## src/rtl/rv32i_hazard_scoreboard_if.sv

```systemverilog
// Bundle between the operand-fetch stage and the hazard scoreboard.
// The master drives issue/result/query traffic; the slave answers with forwarding and stall.
interface rv32i_hazard_scoreboard_if #(
    parameter int XLEN       = 32,
    parameter int REG_BITS   = 5,
    parameter int STAGES     = 3,
    parameter int READ_PORTS = 2
) ();
    logic                            clear_i;
    logic                            advance_i;
    logic                            issue_i;
    logic [REG_BITS-1:0]             issue_rd_i;
    logic [STAGES-1:0]               result_valid_i;
    logic [STAGES*XLEN-1:0]          result_data_i;
    logic [READ_PORTS-1:0]           query_valid_i;
    logic [READ_PORTS*REG_BITS-1:0]  query_addr_i;
    logic [READ_PORTS-1:0]           fwd_hit_o;
    logic [READ_PORTS*XLEN-1:0]      fwd_data_o;
    logic                            stall_o;
    logic [$clog2(STAGES+1)-1:0]     in_flight_o;

    modport master (
        output clear_i, advance_i, issue_i, issue_rd_i,
        output result_valid_i, result_data_i, query_valid_i, query_addr_i,
        input  fwd_hit_o, fwd_data_o, stall_o, in_flight_o
    );

    modport slave (
        input  clear_i, advance_i, issue_i, issue_rd_i,
        input  result_valid_i, result_data_i, query_valid_i, query_addr_i,
        output fwd_hit_o, fwd_data_o, stall_o, in_flight_o
    );
endinterface

```

## src/rtl/rv32i_hazard_scoreboard.sv

```systemverilog
// Tracks in-flight producers between opfetch and writeback; resolves RAW hazards per
// read port by forwarding the youngest matching ready result or stalling.
module rv32i_hazard_scoreboard #(
    parameter int XLEN       = 32,
    parameter int REG_BITS   = 5,
    parameter int STAGES     = 3,
    parameter int READ_PORTS = 2
) (
    input  logic                     clk_i,
    input  logic                     reset_ni,
    rv32i_hazard_scoreboard_if.slave bus
);
    localparam int CNT_W = $clog2(STAGES + 1);

    logic [STAGES-1:0]   valid_reg, valid_next;
    logic [STAGES-1:0]   ready_reg, ready_next;
    logic [REG_BITS-1:0] rd_reg   [STAGES];
    logic [REG_BITS-1:0] rd_next  [STAGES];
    logic [XLEN-1:0]     data_reg [STAGES];
    logic [XLEN-1:0]     data_next[STAGES];
    logic [CNT_W-1:0]    count_reg, count_next;

    // Slot contents after this cycle's result writes, before any shift
    logic [STAGES-1:0]   capture;
    logic [STAGES-1:0]   ready_post;
    logic [XLEN-1:0]     data_post[STAGES];

    genvar gi;
    generate
        for (gi = 0; gi < STAGES; gi++) begin : g_slot
            assign capture[gi]    = bus.result_valid_i[gi] & valid_reg[gi];
            assign ready_post[gi] = ready_reg[gi] | capture[gi];
            assign data_post[gi]  = capture[gi] ? bus.result_data_i[gi*XLEN +: XLEN]
                                                : data_reg[gi];
        end
    endgenerate

    always_comb begin
        valid_next = valid_reg;
        ready_next = ready_post;
        rd_next    = rd_reg;
        data_next  = data_post;
        count_next = '0;
        if (bus.clear_i) begin
            valid_next = '0;
            ready_next = '0;
            for (int s = 0; s < STAGES; s++) begin
                rd_next[s]   = '0;
                data_next[s] = '0;
            end
        end else if (bus.advance_i) begin
            valid_next[0] = bus.issue_i & (bus.issue_rd_i != '0);
            rd_next[0]    = bus.issue_rd_i;
            ready_next[0] = 1'b0;
            data_next[0]  = '0;
            for (int s = 1; s < STAGES; s++) begin
                valid_next[s] = valid_reg[s-1];
                rd_next[s]    = rd_reg[s-1];
                ready_next[s] = ready_post[s-1];
                data_next[s]  = data_post[s-1];
            end
        end
        for (int s = 0; s < STAGES; s++) begin
            count_next = count_next + CNT_W'(valid_next[s]);
        end
    end

    always_ff @(posedge clk_i or negedge reset_ni) begin
        if (!reset_ni) begin
            valid_reg <= '0;
            ready_reg <= '0;
            count_reg <= '0;
            for (int s = 0; s < STAGES; s++) begin
                rd_reg[s]   <= '0;
                data_reg[s] <= '0;
            end
        end else begin
            valid_reg <= valid_next;
            ready_reg <= ready_next;
            count_reg <= count_next;
            for (int s = 0; s < STAGES; s++) begin
                rd_reg[s]   <= rd_next[s];
                data_reg[s] <= data_next[s];
            end
        end
    end

    logic [READ_PORTS-1:0]      hit_vec;
    logic [READ_PORTS-1:0]      stall_vec;
    logic [READ_PORTS*XLEN-1:0] data_vec;

    generate
        for (gi = 0; gi < READ_PORTS; gi++) begin : g_port
            logic [REG_BITS-1:0] addr;
            logic                found;
            logic                sel_ready;
            logic [XLEN-1:0]     sel_data;

            assign addr = bus.query_addr_i[gi*REG_BITS +: REG_BITS];

            // Scan oldest to youngest so the youngest match is the one left standing
            always_comb begin
                found     = 1'b0;
                sel_ready = 1'b0;
                sel_data  = '0;
                for (int s = STAGES - 1; s >= 0; s--) begin
                    if (valid_reg[s] && (rd_reg[s] == addr)) begin
                        found     = 1'b1;
                        sel_ready = ready_reg[s];
                        sel_data  = data_reg[s];
                    end
                end
                if (addr == '0) begin
                    found = 1'b0;
                end
            end

            assign hit_vec[gi]                 = bus.query_valid_i[gi] & found & sel_ready;
            assign stall_vec[gi]               = bus.query_valid_i[gi] & found & ~sel_ready;
            assign data_vec[gi*XLEN +: XLEN]   = hit_vec[gi] ? sel_data : '0;
        end
    endgenerate

    assign bus.fwd_hit_o   = hit_vec;
    assign bus.fwd_data_o  = data_vec;
    assign bus.stall_o     = |stall_vec;
    assign bus.in_flight_o = count_reg;
endmodule

```

## src/flat_wrapper.sv

```systemverilog
// flat-port wrapper written by rule: the top's interface ports become plain ports
module rv32i_hazard_scoreboard_flat 
#(
    parameter int XLEN       = 32,
    parameter int REG_BITS   = 5,
    parameter int STAGES     = 3,
    parameter int READ_PORTS = 2
)
  (clk_i, reset_ni, bus_clear_i, bus_advance_i, bus_issue_i, bus_issue_rd_i, bus_result_valid_i, bus_result_data_i, bus_query_valid_i, bus_query_addr_i, bus_fwd_hit_o, bus_fwd_data_o, bus_stall_o, bus_in_flight_o);
  rv32i_hazard_scoreboard_if #(.XLEN(XLEN), .REG_BITS(REG_BITS), .STAGES(STAGES), .READ_PORTS(READ_PORTS)) bus_i ();
  input  logic clk_i;
  input  logic reset_ni;
  input wire logic [$bits(bus_i.clear_i)-1:0] bus_clear_i;
  input wire logic [$bits(bus_i.advance_i)-1:0] bus_advance_i;
  input wire logic [$bits(bus_i.issue_i)-1:0] bus_issue_i;
  input wire logic [$bits(bus_i.issue_rd_i)-1:0] bus_issue_rd_i;
  input wire logic [$bits(bus_i.result_valid_i)-1:0] bus_result_valid_i;
  input wire logic [$bits(bus_i.result_data_i)-1:0] bus_result_data_i;
  input wire logic [$bits(bus_i.query_valid_i)-1:0] bus_query_valid_i;
  input wire logic [$bits(bus_i.query_addr_i)-1:0] bus_query_addr_i;
  output wire logic [$bits(bus_i.fwd_hit_o)-1:0] bus_fwd_hit_o;
  output wire logic [$bits(bus_i.fwd_data_o)-1:0] bus_fwd_data_o;
  output wire logic [$bits(bus_i.stall_o)-1:0] bus_stall_o;
  output wire logic [$bits(bus_i.in_flight_o)-1:0] bus_in_flight_o;
  assign bus_i.clear_i = bus_clear_i;
  assign bus_i.advance_i = bus_advance_i;
  assign bus_i.issue_i = bus_issue_i;
  assign bus_i.issue_rd_i = bus_issue_rd_i;
  assign bus_i.result_valid_i = bus_result_valid_i;
  assign bus_i.result_data_i = bus_result_data_i;
  assign bus_i.query_valid_i = bus_query_valid_i;
  assign bus_i.query_addr_i = bus_query_addr_i;
  assign bus_fwd_hit_o = bus_i.fwd_hit_o;
  assign bus_fwd_data_o = bus_i.fwd_data_o;
  assign bus_stall_o = bus_i.stall_o;
  assign bus_in_flight_o = bus_i.in_flight_o;
  rv32i_hazard_scoreboard #(.XLEN(XLEN), .REG_BITS(REG_BITS), .STAGES(STAGES), .READ_PORTS(READ_PORTS)) u_core (.clk_i(clk_i), .reset_ni(reset_ni), .bus(bus_i));
endmodule
```

## config.mk

```make
export PLATFORM = asap7
export DESIGN_NAME = rv32i_hazard_scoreboard_flat
export DESIGN_NICKNAME = d
export VERILOG_FILES = /design/src/rtl/rv32i_hazard_scoreboard_if.sv /design/src/rtl/rv32i_hazard_scoreboard.sv /design/src/flat_wrapper.sv
export SDC_FILE = /design/constraint.sdc
export NUM_CORES = 1
export LEC_CHECK = 0
export ABC_CLOCK_PERIOD_IN_PS = 670
export BUFFER_PORTS_ARGS = -buffer_cell BUFx2_ASAP7_75t_R
export CAP_MARGIN = 10
export CORE_MARGIN = 1
export CORE_UTILIZATION = 23
export CORNER = BC
export DETAILED_ROUTE_END_ITERATION = 10
export GPL_TIMING_DRIVEN = 1
export PLACE_DENSITY = 0.46
export SLEW_MARGIN = 5
export SYNTH_ARGS = -nofsm -noshare
export SYNTH_HDL_FRONTEND = slang
export SYNTH_SLANG_ARGS = --single-unit
```

## constraint.sdc

```tcl
# times in ps, capacitances in fF
create_clock -name clk_i -period 670 [get_ports clk_i]
set_input_delay 67 -clock clk_i [delete_from_list [all_inputs] [get_ports clk_i]]
set_output_delay 67 -clock clk_i [all_outputs]
set_load 5 [all_outputs]
```

## asap7_excerpts/config.mk

```make
# Excerpt of asap7/config.mk
# A value set with ?= is a default, which the design's own settings replace.
export DONT_USE_CELLS          = *x1p*_ASAP7* *xp*_ASAP7*
export DONT_USE_CELLS          += SDF* ICG*
export IO_PLACER_H             ?= M4
export IO_PLACER_V             ?= M5
export PLACE_DENSITY ?= 0.60
export MIN_ROUTING_LAYER       ?= M2
export MIN_CLK_ROUTING_LAYER   ?= M4
export MAX_ROUTING_LAYER       ?= M7
```

## asap7_excerpts/tech.lef

```lef
# Excerpt of asap7/lef/asap7_tech_1x_201209.lef
LAYER M2
  TYPE ROUTING ;
  DIRECTION HORIZONTAL ;
  WIDTH 0.018 ;
  PITCH 0.045 0.036 ;
END M2
LAYER M3
  TYPE ROUTING ;
  DIRECTION VERTICAL ;
  PITCH 0.036 ;
  WIDTH 0.018 ;
END M3
LAYER M4
  TYPE ROUTING ;
  DIRECTION HORIZONTAL ;
  PITCH 0.048 ;
  WIDTH 0.024 ;
END M4
LAYER M5
  TYPE ROUTING ;
  DIRECTION VERTICAL ;
  PITCH 0.048 ;
  WIDTH 0.024 ;
END M5
LAYER M6
  TYPE ROUTING ;
  DIRECTION HORIZONTAL ;
  PITCH 0.064 ;
  WIDTH 0.032 ;
END M6
LAYER M7
  TYPE ROUTING ;
  DIRECTION VERTICAL ;
  PITCH 0.064 ;
  WIDTH 0.032 ;
  TYPE ROUTING ;
  DIRECTION VERTICAL ;
END M7
# Excerpt of asap7/lef/asap7sc7p5t_28_R_1x_220121a.lef
SITE asap7sc7p5t
  CLASS CORE ;
  SIZE 0.054 BY 0.270 ;
END asap7sc7p5t
```

## asap7_excerpts/setRC.tcl

```tcl
# Excerpt of asap7/setRC.tcl
# Resistance in kohm and capacitance in fF, per um of wire. Final timing uses extracted values instead.
set_layer_rc -layer M2 -resistance 4.62311E-02 -capacitance 1.84542E-01
set_layer_rc -layer M3 -resistance 3.63251E-02 -capacitance 1.53955E-01
set_layer_rc -layer M4 -resistance 2.03083E-02 -capacitance 1.89434E-01
set_layer_rc -layer M5 -resistance 1.93005E-02 -capacitance 1.71593E-01
set_layer_rc -layer M6 -resistance 1.18619E-02 -capacitance 1.76146E-01
set_layer_rc -layer M7 -resistance 1.25311E-02 -capacitance 1.47030E-01
set_wire_rc -signal -resistance 3.23151E-02 -capacitance 1.73323E-01
set_wire_rc -clock -resistance 5.13971E-02 -capacitance 1.44549E-01
```

## asap7_excerpts/cells.lib

```liberty
/* An excerpt, not the whole library; the values are those that the flow read. It holds, for a
   selection of cell families, the type with the most instances after synthesis of the first run.
   Some cells of the worst setup path after layout of the first run are included. Delay tables are
   given for some arcs of that path, cut to the rows and columns near its slews and loads. Of an
   arc's conditions, only those that set its delay on the path are kept. The other tables are
   samples, cut to their first index points. All files have the units and conditions of the first.
   Everything else is left out. */
/* asap7/lib/NLDM/asap7sc7p5t_AO_RVT_FF_nldm_211120.lib.gz */
library (asap7sc7p5t_AO_RVT_FF_nldm_211120) {
  delay_model : table_lookup;
  capacitive_load_unit (1,ff);
  leakage_power_unit : "1pW";
  time_unit : "1ps";
  voltage_unit : "1V";
  input_threshold_pct_fall : 50;
  input_threshold_pct_rise : 50;
  nom_temperature : 0;
  nom_voltage : 0.77;
  output_threshold_pct_fall : 50;
  output_threshold_pct_rise : 50;
  slew_lower_threshold_pct_fall : 10;
  slew_lower_threshold_pct_rise : 10;
  slew_upper_threshold_pct_fall : 90;
  slew_upper_threshold_pct_rise : 90;
  operating_conditions (PVT_0P77V_0C) {
    process : 1;
    temperature : 0;
    voltage : 0.77;
  }
  lu_table_template (delay_template_7x7_x1) {
    variable_1 : input_net_transition;
    variable_2 : total_output_net_capacitance;
  }
  cell (AOI22x1_ASAP7_75t_R) {
    area : 0.1458;
    pin (Y) {
      direction : output;
      function : "(!A1 * !B1) + (!A1 * !B2) + (!A2 * !B1) + (!A2 * !B2)";
      timing () {
        related_pin : "A1";
        timing_sense : negative_unate;
        timing_type : combinational;
        when : "(A2 * !B1 * B2)";
        cell_rise (delay_template_7x7_x1) {
          index_1 ("40, 80, 160");
          index_2 ("0.72, 1.44");
          values ( \
            "17.2569, 20.0183", \
            "22.781, 26.391", \
            "31.0054, 35.4368" \
          );
        }
      }
    }
    pin (A1) {
      direction : input;
      capacitance : 1.19891;
    }
    pin (A2) {
      direction : input;
      capacitance : 1.33496;
    }
    pin (B1) {
      direction : input;
      capacitance : 1.10319;
    }
    pin (B2) {
      direction : input;
      capacitance : 1.24856;
    }
  }
}
/* asap7/lib/NLDM/asap7sc7p5t_INVBUF_RVT_FF_nldm_220122.lib.gz */
library (asap7sc7p5t_INVBUF_RVT_FF_nldm_211120) {
  lu_table_template (delay_template_7x7_x1) {
    variable_1 : input_net_transition;
    variable_2 : total_output_net_capacitance;
  }
  cell (BUFx2_ASAP7_75t_R) {
    area : 0.0729;
    leakage_power () {
      value : 86.9786;
    }
    pin (Y) {
      direction : output;
      function : "A";
    }
    pin (A) {
      direction : input;
      capacitance : 0.577042;
    }
  }
  cell (BUFx3_ASAP7_75t_R) {
    area : 0.08748;
    pin (Y) {
      direction : output;
      function : "A";
      timing () {
        related_pin : "A";
        timing_sense : positive_unate;
        timing_type : combinational;
        cell_fall (delay_template_7x7_x1) {
          index_1 ("5, 10, 20, 40, 80, 160, 320");
          index_2 ("11.52, 23.04, 46.08, 92.16");
          values ( \
            "21.2998, 30.376, 48.2728, 83.9723", \
            "22.91, 31.9999, 49.9048, 85.5989", \
            "26.0084, 35.091, 52.977, 88.6855", \
            "30.9357, 40.0614, 57.9568, 93.6266", \
            "37.8172, 47.0131, 64.9496, 100.498", \
            "47.4446, 56.6964, 74.5096, 110.114", \
            "61.3955, 71.0156, 88.8578, 124.479" \
          );
        }
      }
    }
    pin (A) {
      direction : input;
      capacitance : 0.693513;
    }
  }
  cell (INVx1_ASAP7_75t_R) {
    area : 0.04374;
    leakage_power () {
      value : 32.6162;
    }
    pin (Y) {
      direction : output;
      function : "!A";
    }
    pin (A) {
      direction : input;
      capacitance : 0.683716;
    }
  }
}
/* asap7/lib/NLDM/asap7sc7p5t_OA_RVT_FF_nldm_211120.lib.gz */
library (asap7sc7p5t_OA_RVT_FF_nldm_211120) {
  lu_table_template (delay_template_7x7_x1) {
    variable_1 : input_net_transition;
    variable_2 : total_output_net_capacitance;
  }
  cell (OA21x2_ASAP7_75t_R) {
    area : 0.10206;
    pin (Y) {
      direction : output;
      function : "(A1 * B) + (A2 * B)";
      timing () {
        related_pin : "A1";
        timing_sense : positive_unate;
        timing_type : combinational;
        cell_fall (delay_template_7x7_x1) {
          index_1 ("40, 80");
          index_2 ("1.44, 2.88");
          values ( \
            "23.7309, 26.284", \
            "29.0106, 31.7012" \
          );
        }
      }
    }
    pin (A1) {
      direction : input;
      capacitance : 0.618357;
    }
    pin (A2) {
      direction : input;
      capacitance : 0.64849;
    }
    pin (B) {
      direction : input;
      capacitance : 0.636321;
    }
  }
}
/* asap7/lib/NLDM/asap7sc7p5t_SIMPLE_RVT_FF_nldm_211120.lib.gz */
library (asap7sc7p5t_SIMPLE_RVT_FF_nldm_250407) {
  lu_table_template (delay_template_7x7) {
    variable_1 : input_net_transition;
    variable_2 : total_output_net_capacitance;
  }
  cell (OR3x1_ASAP7_75t_R) {
    area : 0.08748;
    cell_leakage_power : 72.8067;
    leakage_power () {
      value : 72.8067;
    }
    pin (Y) {
      direction : output;
      function : "(A) + (B) + (C)";
    }
    pin (A) {
      direction : input;
      capacitance : 0.653695;
    }
    pin (B) {
      direction : input;
      capacitance : 0.613187;
    }
    pin (C) {
      direction : input;
      capacitance : 0.646268;
    }
  }
  cell (OR4x1_ASAP7_75t_R) {
    area : 0.10206;
    pin (Y) {
      direction : output;
      function : "(A) + (B) + (C) + (D)";
      timing () {
        related_pin : "C";
        timing_sense : positive_unate;
        timing_type : combinational;
        cell_fall (delay_template_7x7) {
          index_1 ("10, 20, 40");
          index_2 ("0.72, 1.44, 2.88, 5.76, 11.52, 23.04, 46.08");
          values ( \
            "25.9044, 28.7735, 33.4832, 41.4054, 55.5268, 82.4623, 135.765", \
            "27.6714, 30.5369, 35.2469, 43.1719, 57.2928, 84.2386, 137.544", \
            "30.6466, 33.6204, 38.3894, 46.3987, 60.5524, 87.5018, 140.802" \
          );
        }
      }
    }
    pin (A) {
      direction : input;
      capacitance : 0.65693;
    }
    pin (B) {
      direction : input;
      capacitance : 0.613645;
    }
    pin (C) {
      direction : input;
      capacitance : 0.612334;
    }
    pin (D) {
      direction : input;
      capacitance : 0.630443;
    }
  }
  cell (XNOR2x1_ASAP7_75t_R) {
    area : 0.17496;
    pin (Y) {
      direction : output;
      function : "(A * B) + (!A * !B)";
      timing () {
        related_pin : "A";
        timing_sense : positive_unate;
        timing_type : combinational;
        when : "B";
        cell_fall (delay_template_7x7) {
          index_1 ("20, 40, 80");
          index_2 ("0.72, 1.44");
          values ( \
            "17.2066, 18.868", \
            "21.1143, 22.8167", \
            "26.4482, 28.2472" \
          );
        }
      }
    }
    pin (A) {
      direction : input;
      capacitance : 1.68122;
    }
    pin (B) {
      direction : input;
      capacitance : 1.69924;
    }
  }
}
/* asap7/lib/NLDM/asap7sc7p5t_SEQ_RVT_FF_nldm_220123.lib */
library (asap7sc7p5t_SEQ_RVT_FF_nldm_220123) {
  lu_table_template (delay_template_7x7) {
    variable_1 : input_net_transition;
    variable_2 : total_output_net_capacitance;
  }
  power_lut_template (passive_power_template_7x1) {
    variable_1 : input_transition_time;
  }
  cell (DFFASRHQNx1_ASAP7_75t_R) {
    area : 0.37908;
    leakage_power () {
      value : 190.671;
    }
    pin (QN) {
      direction : output;
      function : "IQN";
      timing () {
        related_pin : "CLK";
        timing_sense : non_unate;
        timing_type : rising_edge;
        cell_fall (delay_template_7x7) {
          index_1 ("5, 10, 20");
          index_2 ("5.76, 11.52");
          values ( \
            "56.3899, 71.9257", \
            "57.9249, 73.4601", \
            "60.73, 76.2625" \
          );
        }
      }
    }
    pin (CLK) {
      direction : input;
      capacitance : 0.503152;
      internal_power () {
        when : "(!D * !RESETN * !SETN * !QN)";
        rise_power (passive_power_template_7x1) {
          index_1 ("5, 10, 20");
          values ( \
            "0.3345, 0.32966, 0.324972" \
          );
        }
      }
    }
    pin (D) {
      direction : input;
      capacitance : 0.623429;
    }
    pin (RESETN) {
      direction : input;
      capacitance : 0.802909;
    }
    pin (SETN) {
      direction : input;
      capacitance : 1.16446;
    }
    ff (IQN,IQNN) {
      clear : "!SETN";
      clocked_on : "CLK";
      next_state : "!D";
      preset : "!RESETN";
    }
  }
}
```

# ---- The excerpt's cells in the synthesized netlist of the first run
# cell_type n total_area_um2
set synth_cells_by_type {}
lappend synth_cells_by_type {OR3x1 130 11.372}
lappend synth_cells_by_type {DFFASRHQNx1 119 45.111}
lappend synth_cells_by_type {INVx1 81 3.543}
lappend synth_cells_by_type {BUFx2 79 5.759}
lappend synth_cells_by_type {OA21x2 67 6.838}
lappend synth_cells_by_type {OR4x1 39 3.980}
lappend synth_cells_by_type {AOI22x1 33 4.811}
lappend synth_cells_by_type {XNOR2x1 9 1.575}
lappend synth_cells_by_type {BUFx3 9 0.787}
lappend synth_cells_by_type {{other types (31)} 415 55.958}
lappend synth_cells_by_type {total 981 139.735}

# ---- Slew, load and delay along the final worst setup path of the first run
# Loads are pin plus wire capacitance. Wire resistance can move a delay away from a plain table lookup.
dict set report layout_launch {
  kind {flip-flop to output port}
  launch_clk_at_ps 64.7
}
# cell_type pins edges input_wire_delay_ps input_slew_ps fanout load_cap_fF arc_delay_ps
set layout_path_arcs {}
lappend layout_path_arcs {DFFASRHQNx1 {CLK -> QN} {rise -> fall} 0.0 9.5 5 8.00 63.4}
lappend layout_path_arcs {XNOR2x1 {A -> Y} {fall -> fall} 0.8 53.6 1 0.66 22.8}
lappend layout_path_arcs {OR4x1 {C -> Y} {fall -> fall} 0.0 13.0 1 1.40 29.0}
lappend layout_path_arcs {BUFx3 {A -> Y} {fall -> fall} 0.2 13.6 33 30.65 32.6}
lappend layout_path_arcs {OA21x2 {A1 -> Y} {fall -> fall} 3.2 62.0 2 1.28 26.3}
lappend layout_path_arcs {OR4x1 {C -> Y} {fall -> fall} 0.1 10.3 19 30.64 89.8}
lappend layout_path_arcs {BUFx3 {A -> Y} {fall -> fall} 22.2 183.3 15 20.36 53.7}
lappend layout_path_arcs {AOI22x1 {A1 -> Y} {fall -> rise} 6.1 47.3 1 1.01 19.4}
lappend layout_path_arcs {BUFx2 {A -> Y} {rise -> rise} 0.1 40.2 1 5.21 26.3}
dict set report layout_capture {
  t_arrival_ps 461.5
  required_time_ps 603.0
  path_slack_ps 141.5
}

==> results of run 1 <==
-- through the flow --
stage	hold slack, ps	setup slack, ps	area [um2]	power (mW)
2_1_floorplan	47.85	367.1	144.9	0.2964
4_1_cts	15.23	143.5	163.2	0.7752
6_report	15.50	141.5	163.2	0.7658
3_5_place_dp	51.44	191.3	155.9	0.3342
3_3_place_gp	51.23	198.0	155.9	0.3337
5_1_grt	14.45	124.2	163.2	0.7910
-- worst max-delay path, cell delays in order, from the launching register on --
cell	delay [ps]
DFFASRHQNx1	63
XNOR2x1	23
OR4x1	29
BUFx3	33
OA21x2	26
OR4x1	90
BUFx3	54
AOI22x1	19
BUFx2	26
-- layout make-up --
| class | count | area, um2 |
|---|---|---|
| Clock buffer | 23 | 6.590 |
| Timing Repair Buffer | 205 | 15.31 |
| Sequential cell | 119 | 45.11 |
| Tie cell | 119 | 5.205 |
| Fill cell | 2742 | 433.8 |
| Multi-Input combinational cell | 673 | 81.50 |
| Clock inverter | 9 | 0.7290 |
| Tap cell | 180 | 5.249 |
| Inverter | 81 | 3.543 |
-- logic make-up (layout without fill, tap and decap cells) --
| kind of cell | count (synthesis) | in the layout | synth area share |
|---|---|---|---|
| AOI/OAI and AO/OA | 323 | 323 | 0.3386 |
| xor gates and xnor gates | 30 | 30 | 0.03537 |
| adders and majority gates | 1 | 1 | 0.001461 |
| buffers and inverters | 188 | 318 | 0.09412 |
| DFF | 119 | 119 | 0.3228 |
| other | 1 | 119 | 0.0003130 |
| and+or+nand+nor | 319 | 319 | 0.2073 |
-- routing by layer --
layer  vias to the layer above  track usage  wire, um
M1                        3912            -         -
M2                        6570       0.1924      2024
M3                         774       0.1523      2196
M4                         137      0.02830       415
M5                           0      0.02541       179
M6                           0            0         0
M7                           -            0         0
-- cells in the mapped netlist (2+ instances only) --
cell,n,share of area
NOR2x1,4,0.0025
XNOR2x2,5,0.0057
BUFx12f,3,0.0056
AOI21x1,2,0.0017
XNOR2x1,9,0.011
AO22x1,64,0.060
BUFx2,79,0.041
AOI221x1,32,0.047
BUFx3,9,0.0056
INVx1,81,0.025
AND4x1,4,0.0029
XOR2x2,16,0.018
OR4x1,39,0.028
AO32x1,2,0.0017
DFFASRHQNx1,119,0.32
BUFx6f,14,0.015
BUFx4f,2,0.0017
OR2x2,3,0.0019
OR5x1,3,0.0025
NAND2x1,57,0.036
AND3x1,3,0.0019
NOR3x1,3,0.0034
AND2x2,70,0.044
OR3x1,130,0.081
OAI21x1,2,0.0017
OA211x2,19,0.016
OA31x2,64,0.10
OA21x2,67,0.049
AOI22x1,33,0.034
AO21x1,33,0.021
-- cell usage in the layout (no fill, tap or decap), drive strengths merged --
| cell type | n |
|---|---|
| BUF | 228 |
| OR3 | 131 |
| DFFASRHQN | 119 |
| TIEHI | 119 |
| INV | 90 |
| AND2 | 70 |
| OA21 | 67 |
| AO22 | 65 |
| OA31 | 64 |
| NAND2 | 58 |
| OR4 | 39 |
| AO21 | 33 |
| AOI22 | 33 |
| AOI221 | 32 |
| OA211 | 19 |
| XOR2 | 16 |
| XNOR2 | 14 |
| NOR2 | 5 |
| AND4 | 4 |
| OR5 | 3 |
| OR2 | 3 |
| NOR3 | 3 |
| AND3 | 3 |
| AO32 | 2 |
| AOI21 | 2 |
| OAI21 | 2 |
| OA222 | 1 |
| AO221 | 1 |
| AO211 | 1 |
| OA221 | 1 |
| FA | 1 |
-- how the worst max path moves through the flow --
stage / slack [ps] / from / to / cells past startpoint
after floorplan: 367 / bus_query_addr_i[7] / bus_fwd_data_o[54] / 8
after global placement: 198 / bus_query_addr_i[5] / bus_fwd_data_o[38] / 8
after detailed placement: 191 / bus_query_addr_i[5] / bus_fwd_data_o[37] / 8
after CTS: 143 / u_core.rd_reg[13] / bus_fwd_data_o[37] / 8
after global routing: 124 / u_core.valid_reg[1] / bus_fwd_data_o[37] / 6
final: 142 / u_core.rd_reg[13] / bus_fwd_data_o[37] / 8
-- where the power goes --
part	switching (mW)	total [mW]	internal, mW
Sequential	0.0167	0.200	0.183
Clock	0.144	0.435	0.291
Combinational	0.0720	0.131	0.0594
==> reports/qor.yml, run 1 <==
timing:
  setup_violations: 0
  tightest_slew_ps: 233.3
  fmax_ghz: 1.892
  slew_viol_final: 0
  skew_ps: 8.784
  rsz0062_at_grt: "no"
  hold_viol: 0
  setup-tns-final_ps: 0
  fin_crit_ps: 528.5
  fin_crit_sh: 0.7888
  slew_headroom: 0.2708
cells_and_area:
  fin_util: 0.2734
  syn_to_final_growth_pct: 16.82
  largest_reg_flops: 96
  instances_no_fill: 1409
  layout-drive-gt1-share: 0.3987
  fin_nets: 1338
  antennaDiodeCount: 0
cts:
  root_buffer: "BUFx8"
  cts.sinks: 119
  clkTransAtPathRegs_ps: 10
  numCtsBuffers: 17
  post_cts_resized: 0
  htreeDepth: 4
  clk_path_buf_depth: 2
  cts_hold_buf: 0
  clkLatencyLatePin_ps: 65
  cts_setup_buffers: 0
  cts_tree: "done"
detailed_routing:
  antenna_left: 0
  first_pass_iters: 4
  avgRoutedWirePerCell_um: 3.418
  dr_total_vias: 11390
  drc: 0
  viasPerCell: 8.086
  wl_um: 4816
  drt_iter0_drc: 198
run:
  cap_violations: 0
synthesis:
  ys_types: 40
  yosys_warnings: 1
  netlist_instances: 981
  synth_flop_cell: "DFFASRHQNx1"
  ys_seq_area_frac: 0.3228
  avgSynthCellArea_um2: 0.1424
  async_flop_share: 1.000
  ys_ff_latch: 119
  synth_area_um2: 139.7
grt:
  grt_overflow: 0
  grt_max_degree: 76
  first_global_vias: 10050
  track_usage: 0.08120
  grt_pass1_wl_um: 6751
placement:
  port_buffers: 189
  place_congestion: 0.5513
  placed_cells: 1377
  hpwl_um: 3228
hold_path:
  hold_path.class: "input pin to async pin"
pwr:
  p_per_area_mw_per_mm2: 4691
  leakage_nw: 82.02
  vdd_drop_max_v: 0.001896
floorplanning:
  die_x_um: 26.65
  start_util: 0.2340
  core_region_area_um2: 597.1
  die_h_um: 26.65
  dieArea_um2: 710.1
  ios: 190
  rows: 90
critical_path:
  rr_startpoint: "u_core.valid_reg[1]"
  r2r_slack_ps: 356
  r2r-end: "u_core.data_reg[8]"
  arrival_ps: 461
  end_kind: "primary output"
  path_max_fanout: 33
  r2r_cells: 6
  crit_type: "flip-flop to primary output"
  worstSetupStartpointType: "flip-flop"
  cp_data_required_time_ps: 603
outcome:
  status: "complete, no violations"
Power figures use the tool's default switching activity.
==> run 2: changes to the inputs <==
- ABC_CLOCK_PERIOD_IN_PS: 670 -> 500
- clock period: 670 -> 500 ps (I/O delays scaled with it)
==> run 2 against run 1 <==
Clock-buffer cell count increased by 6. Worst hold slack got worse by 12 ps. Largest cell class unchanged. First-iteration DRC count up 9.6%. Non-clock buffer count grew 6. Routed wire length grew 3.9%. Register-to-register slack lost 140 ps. Combinational power up 37%. Critical path depth unchanged. Total power grew 39%. Clock power increased by 42%.
==> reports/qor.yml, run 2 (synthesized netlist as in run 1, its figures left out) <==
detailed_routing:
  drt_iter0_drc: 217  # +9.6%
  antenna_left: 0  # unchanged
  drc: 0  # unchanged
  dr_total_vias: 11600  # +1.8%
  route.m4.wl_um: 491  # +18%
  avgRoutedWirePerCell_um: 3.537  # +3.5%
  wl_um: 5005  # +3.9%
  viasPerCell: 8.199  # +1.4%
  wl_m3_um: 2332  # +6.2%
  wl_m2_um: 2037  # +0.64%
  first_pass_iters: 4  # unchanged
grt:
  grt_pass1_wl_um: 6959  # +3.1%
  grt_max_degree: 69  # -9.2%
  track_usage: 0.08449  # +0.003292
  first_global_vias: 10260  # +2.1%
  grt_overflow: 0  # unchanged
floorplanning:
  ios: 190  # unchanged
  die_x_um: 26.65  # unchanged
  rows: 90  # unchanged
  start_util: 0.2340  # unchanged
  core_region_area_um2: 597.1  # unchanged
  die_h_um: 26.65  # unchanged
  dieArea_um2: 710.1  # unchanged
timing:
  skew_ps: 14.27  # +5.484 ps
  slew_headroom: 0.2756  # +0.004809
  rsz0062_at_grt: "no"
  setup_violations: 0  # unchanged
  fin_crit_sh: 0.9220
  tightest_slew_ps: 231.8  # -1.539 ps
  fmax_ghz: 2.169
  hold_viol: 0  # unchanged
  worst_slack_ps: 39.00  # -102.5 ps
  fin_crit_ps: 461.0
  setup-tns-final_ps: 0  # unchanged
  slew_viol_final: 0  # unchanged
placement:
  place_ws_ps: 115.9  # -75.36 ps
  place_congestion: 0.5596  # +1.5%
  port_buffers: 189  # unchanged
  hpwl_um: 3318  # +2.8%
pwr:
  leakage_nw: 83.21  # +1.5%
  internal_power_mw: 0.7601  # +43%
  clkPwrFrac: 0.582  # +0.014
  vdd_drop_max_v: 0.002606  # +37%
  pwr-share-seq: 0.250  # -0.011
  p_per_area_mw_per_mm2: 6483  # +38%
  comb_power_share: 0.168  # -0.004
  swShare: 0.2861  # -0.01740
  power_switching_mw: 0.3046  # +31%
critical_path:
  crit_type: "flip-flop to primary output"
  arrival_ps: 411  # -50 ps
  path_max_fanout: 33  # unchanged
  worstSetupStartpointType: "flip-flop"
  cp_data_required_time_ps: 450  # -153 ps
  end_kind: "primary output"
cts:
  cts.sinks: 119  # unchanged
  root_buffer: "BUFx8"
  cts_tree: "done"
  clk_path_buf_depth: 2  # unchanged
  clkTransAtPathRegs_ps: 9  # about the same
  cts_hold_buf: 0  # unchanged
  htreeDepth: 4  # unchanged
  numCtsBuffers: 17  # unchanged
  clkLatencyLatePin_ps: 68  # +4 ps
  cts_setup_buffers: 0  # unchanged
  post_cts_resized: 0  # unchanged
cells_and_area:
  layout.cells.most_common: "BUFx2"
  fin_nets: 1344  # +0.45%
  syn_to_final_growth_pct: 17.53
  largest_reg_flops: 96  # unchanged
  final_cell_mix: "BUFx2, OR3x1, DFFASRHQNx1, TIEHIx1, INVx1"
  layout-drive-gt1-share: 0.4016  # +0.002921
  antennaDiodeCount: 0  # unchanged
hold_path:
  hold_path.class: "input pin to flip-flop"
run:
  cap_violations: 0  # unchanged
outcome:
  status: "complete, no violations"
run 2: critical path: stages (launching register included):
cell         delay (ps)
DFFASRHQNx1          50
INVx1                23
NAND2x1              64
BUFx3                42
NOR2x2               13
BUFx3                27
OR4x1                44
AOI221x1             11
BUFx2                24
run 2: area by class of cell:
type,count,area (um2)
fillers,2718,432.8
clock buffers,29,7.552
multi-input cells,673,81.50
flip-flops and latches,119,45.11
clock inverters,3,0.2333
tie cells,119,5.205
inverters,81,3.543
well taps,180,5.249
repair buffers,211,15.83
run 2: worst paths after layout:
| path | start | to | slack (ps) | cells after the start |
|---|---|---|---|---|
| setup / recovery | u_core.valid_reg[0] | bus_fwd_data_o[20] | 39 | 8 |
| hold / removal | bus_issue_rd_i[0] | u_core.rd_reg[10] | 4 | 2 |
| setup reg to reg | u_core.valid_reg[1] | u_core.data_reg[10] | 217 | 6 |
| hold reg to reg | u_core.data_reg[28] | u_core.data_reg[28] | 50 | 2 |
| max in group asynchronous | reset_ni | u_core.data_reg[1] | 359 | 2 |
| min in group asynchronous | reset_ni | u_core.data_reg[72] | 6 | 1 |
run 2: power groups by stage:
| stage | logic (mW) | registers, mW | clock network [mW] |
|---|---|---|---|
| finish | 0.179 | 0.267 | 0.619 |
| global route | 0.188 | 0.267 | 0.644 |
| CTS | 0.179 | 0.267 | 0.625 |
| detailed placement | 0.178 | 0.271 | 0 |
| global placement | 0.178 | 0.271 | 0 |
| floorplan | 0.132 | 0.265 | 0 |
run 2: stage by stage:
step	total power, mW	cell area [um2]	instances	hold WS, ps	utilization
after CTS	1.071	164.2	1415	2.762	0.2751
after global placement	0.4487	156.4	1383	50.64	0.2620
after floorplan	0.3972	144.9	1099	33.10	-
after global routing	1.099	164.2	1415	0.5726	0.2751
final	1.065	164.2	1415	3.577	0.2751
after detailed placement	0.4492	156.4	1383	50.59	0.2620
run 2: routing by layer:
layer / GRT usage / share of wire
M7: 0 / 0
M6: 0 / 0
M5: 0.02076 / 0.029
M4: 0.03256 / 0.098
M3: 0.1623 / 0.47
M2: 0.1977 / 0.41
==> run 3: changes to the inputs <==
- MAX_ROUTING_LAYER: default -> M5
- SKIP_CTS_REPAIR_TIMING: default -> 1
==> run 3 against run 2 <==
Utilization about the same. First-iteration DRC count rose by 9.2%. Largest cell class unchanged. Critical endpoint is now bus_fwd_data_o[19]. Register-to-register slack got worse by 7 ps.
==> reports/qor.yml, run 3 (synthesized netlist as in run 1, its figures left out) <==
cts:
  clk_path_buf_depth: 2  # unchanged
  cts.sinks: 119  # unchanged
  clkLatencyLatePin_ps: 67  # about the same
  htreeDepth: 4  # unchanged
  cts_tree: "done"
  numCtsBuffers: 17  # unchanged
  root_buffer: "BUFx8"
  clkTransAtPathRegs_ps: 10  # about the same
timing:
  fmax_ghz: 2.201  # +1.5%
  setup_violations: 0  # unchanged
  rsz0062_at_grt: "no"
  setup-tns-final_ps: 0  # unchanged
  tightest_slew_ps: 231.9  # +0.1487 ps
  skew_ps: 11.34  # -2.927 ps
  hold_ws_ps: 1.308  # -2.269 ps
  slew_headroom: 0.2752  # -0.0004640
  hold_viol: 0  # unchanged
  fin_crit_sh: 0.9087  # -0.01334
  slew_viol_final: 0  # unchanged
  fin_crit_ps: 454.3  # -6.669 ps
floorplanning:
  die_x_um: 26.65  # unchanged
  start_util: 0.2340  # unchanged
  core_region_area_um2: 597.1  # unchanged
  die_h_um: 26.65  # unchanged
  ios: 190  # unchanged
  rows: 90  # unchanged
  dieArea_um2: 710.1  # unchanged
detailed_routing:
  drt_iter0_drc: 237  # +9.2%
  antenna_left: 0  # unchanged
  dr_total_vias: 11500  # -0.84%
  first_pass_iters: 4  # unchanged
  drc: 0  # unchanged
  avgRoutedWirePerCell_um: 3.558  # +0.58%
  viasPerCell: 8.129  # -0.84%
  wl_um: 5034  # +0.58%
grt:
  track_usage: 0.1104  # +0.02588
  grt_overflow: 0  # unchanged
  grt_pass1_wl_um: 6971  # +0.17%
  first_global_vias: 10230  # -0.27%
  grt_max_degree: 71  # +2.9%
outcome:
  status: "complete, no violations"
run:
  cap_violations: 0  # unchanged
cells_and_area:
  syn_to_final_growth_pct: 17.40
  layout.cells.most_common: "BUFx2"
  layout-drive-gt1-share: 0.4016  # unchanged
  fin_nets: 1344  # unchanged
  antennaDiodeCount: 0  # unchanged
  final_cell_mix: "BUFx2, OR3x1, DFFASRHQNx1, TIEHIx1, INVx1"
  largest_reg_flops: 96  # unchanged
critical_path:
  crit_start: "u_core.valid_reg[0]"
  end_kind: "primary output"
  arrival_ps: 404  # -7 ps
  rr_startpoint: "u_core.valid_reg[0]"
  crit_type: "flip-flop to primary output"
  cp_data_required_time_ps: 450  # about the same
  path_max_fanout: 33  # unchanged
  worstSetupStartpointType: "flip-flop"
pwr:
  p_per_area_mw_per_mm2: 6408  # -1.2%
  leakage_nw: 83.00  # -0.25%
  vdd_drop_max_v: 0.002306  # -11%
placement:
  place_congestion: 0.6210  # +11%
  hpwl_um: 3325  # +0.22%
  port_buffers: 189  # unchanged
hold_path:
  hold_path.class: "input pin to flip-flop"
  hold_start: "bus_result_data_i[15]"
==> run 3: changes by cell type in the layout (fill, tap and decap cells not counted) <==
cell	before	now
BUFx12	6	4
BUFx2	190	191
BUFx3	21	19
BUFx6f	2	3
BUFx8	5	6
INVx3	2	3
==> run 3: path summary, 6_finish.rpt <==
| kind | depth (start not counted) | endpoint | slack [ps] |
|---|---|---|---|
| max reg2reg | 6 | u_core.data_reg[41] | 210 |
| min in group asynchronous | 2 | u_core.data_reg[72] | 9 |
| max | 8 | bus_fwd_data_o[19] | 46 |
| min reg2reg | 2 | u_core.data_reg[28] | 51 |
| max in group asynchronous | 3 | u_core.rd_reg[12] | 388 |
| min | 3 | u_core.data_reg[79] | 1 |
==> run 3: where the power goes <==
part,switching (mW),internal [mW],total (mW),leakage (nW)
Sequential,0.0212,0.245,0.266,12.3
Clock,0.187,0.420,0.606,7.34
Combinational,0.0989,0.0795,0.179,63.3
==> run 3: per-layer routing <==
metal	GRT usage	up-vias	wire length, um	share of wire
M6	-	0	0	0
M5	0.02019	0	129	0.026
M1	-	3923	-	-
M4	0.02809	114	419	0.083
M2	0.1997	6724	2102	0.42
M7	-	-	0	0
M3	0.1659	742	2383	0.47
==> run 3: per-stage QoR <==
step                      worst slack [ps]  area, um2  utilization  cells  total power, mW
after floorplan                      225.7      144.9            -   1099           0.3972
after global placement               117.7      156.4       0.2620   1382           0.4489
after detailed placement             116.4      156.4       0.2620   1382           0.4493
after CTS                            49.43      164.0       0.2747   1414            1.054
after global routing                 37.70      164.1       0.2748   1415            1.082
final                                45.67      164.1       0.2748   1415            1.051
==> run 3: cell type report <==
cell class | instances | area (um2)
clock buffer | 28 | 7.261
clock inverter | 4 | 0.3062
fill | 2794 | 433.0
inverter | 81 | 3.543
multi-input combinational | 673 | 81.50
sequential | 119 | 45.11
tap | 180 | 5.249
tie | 119 | 5.205
timing repair buffer | 211 | 15.88
==> run 3: worst max-delay path: stages (launching register included) <==
cell         delay, ps
DFFASRHQNx1         50
INVx1               23
NAND2x1             64
BUFx3               42
NOR2x2              13
BUFx3               28
OR4x1               44
AOI221x1            12
BUFx2               24
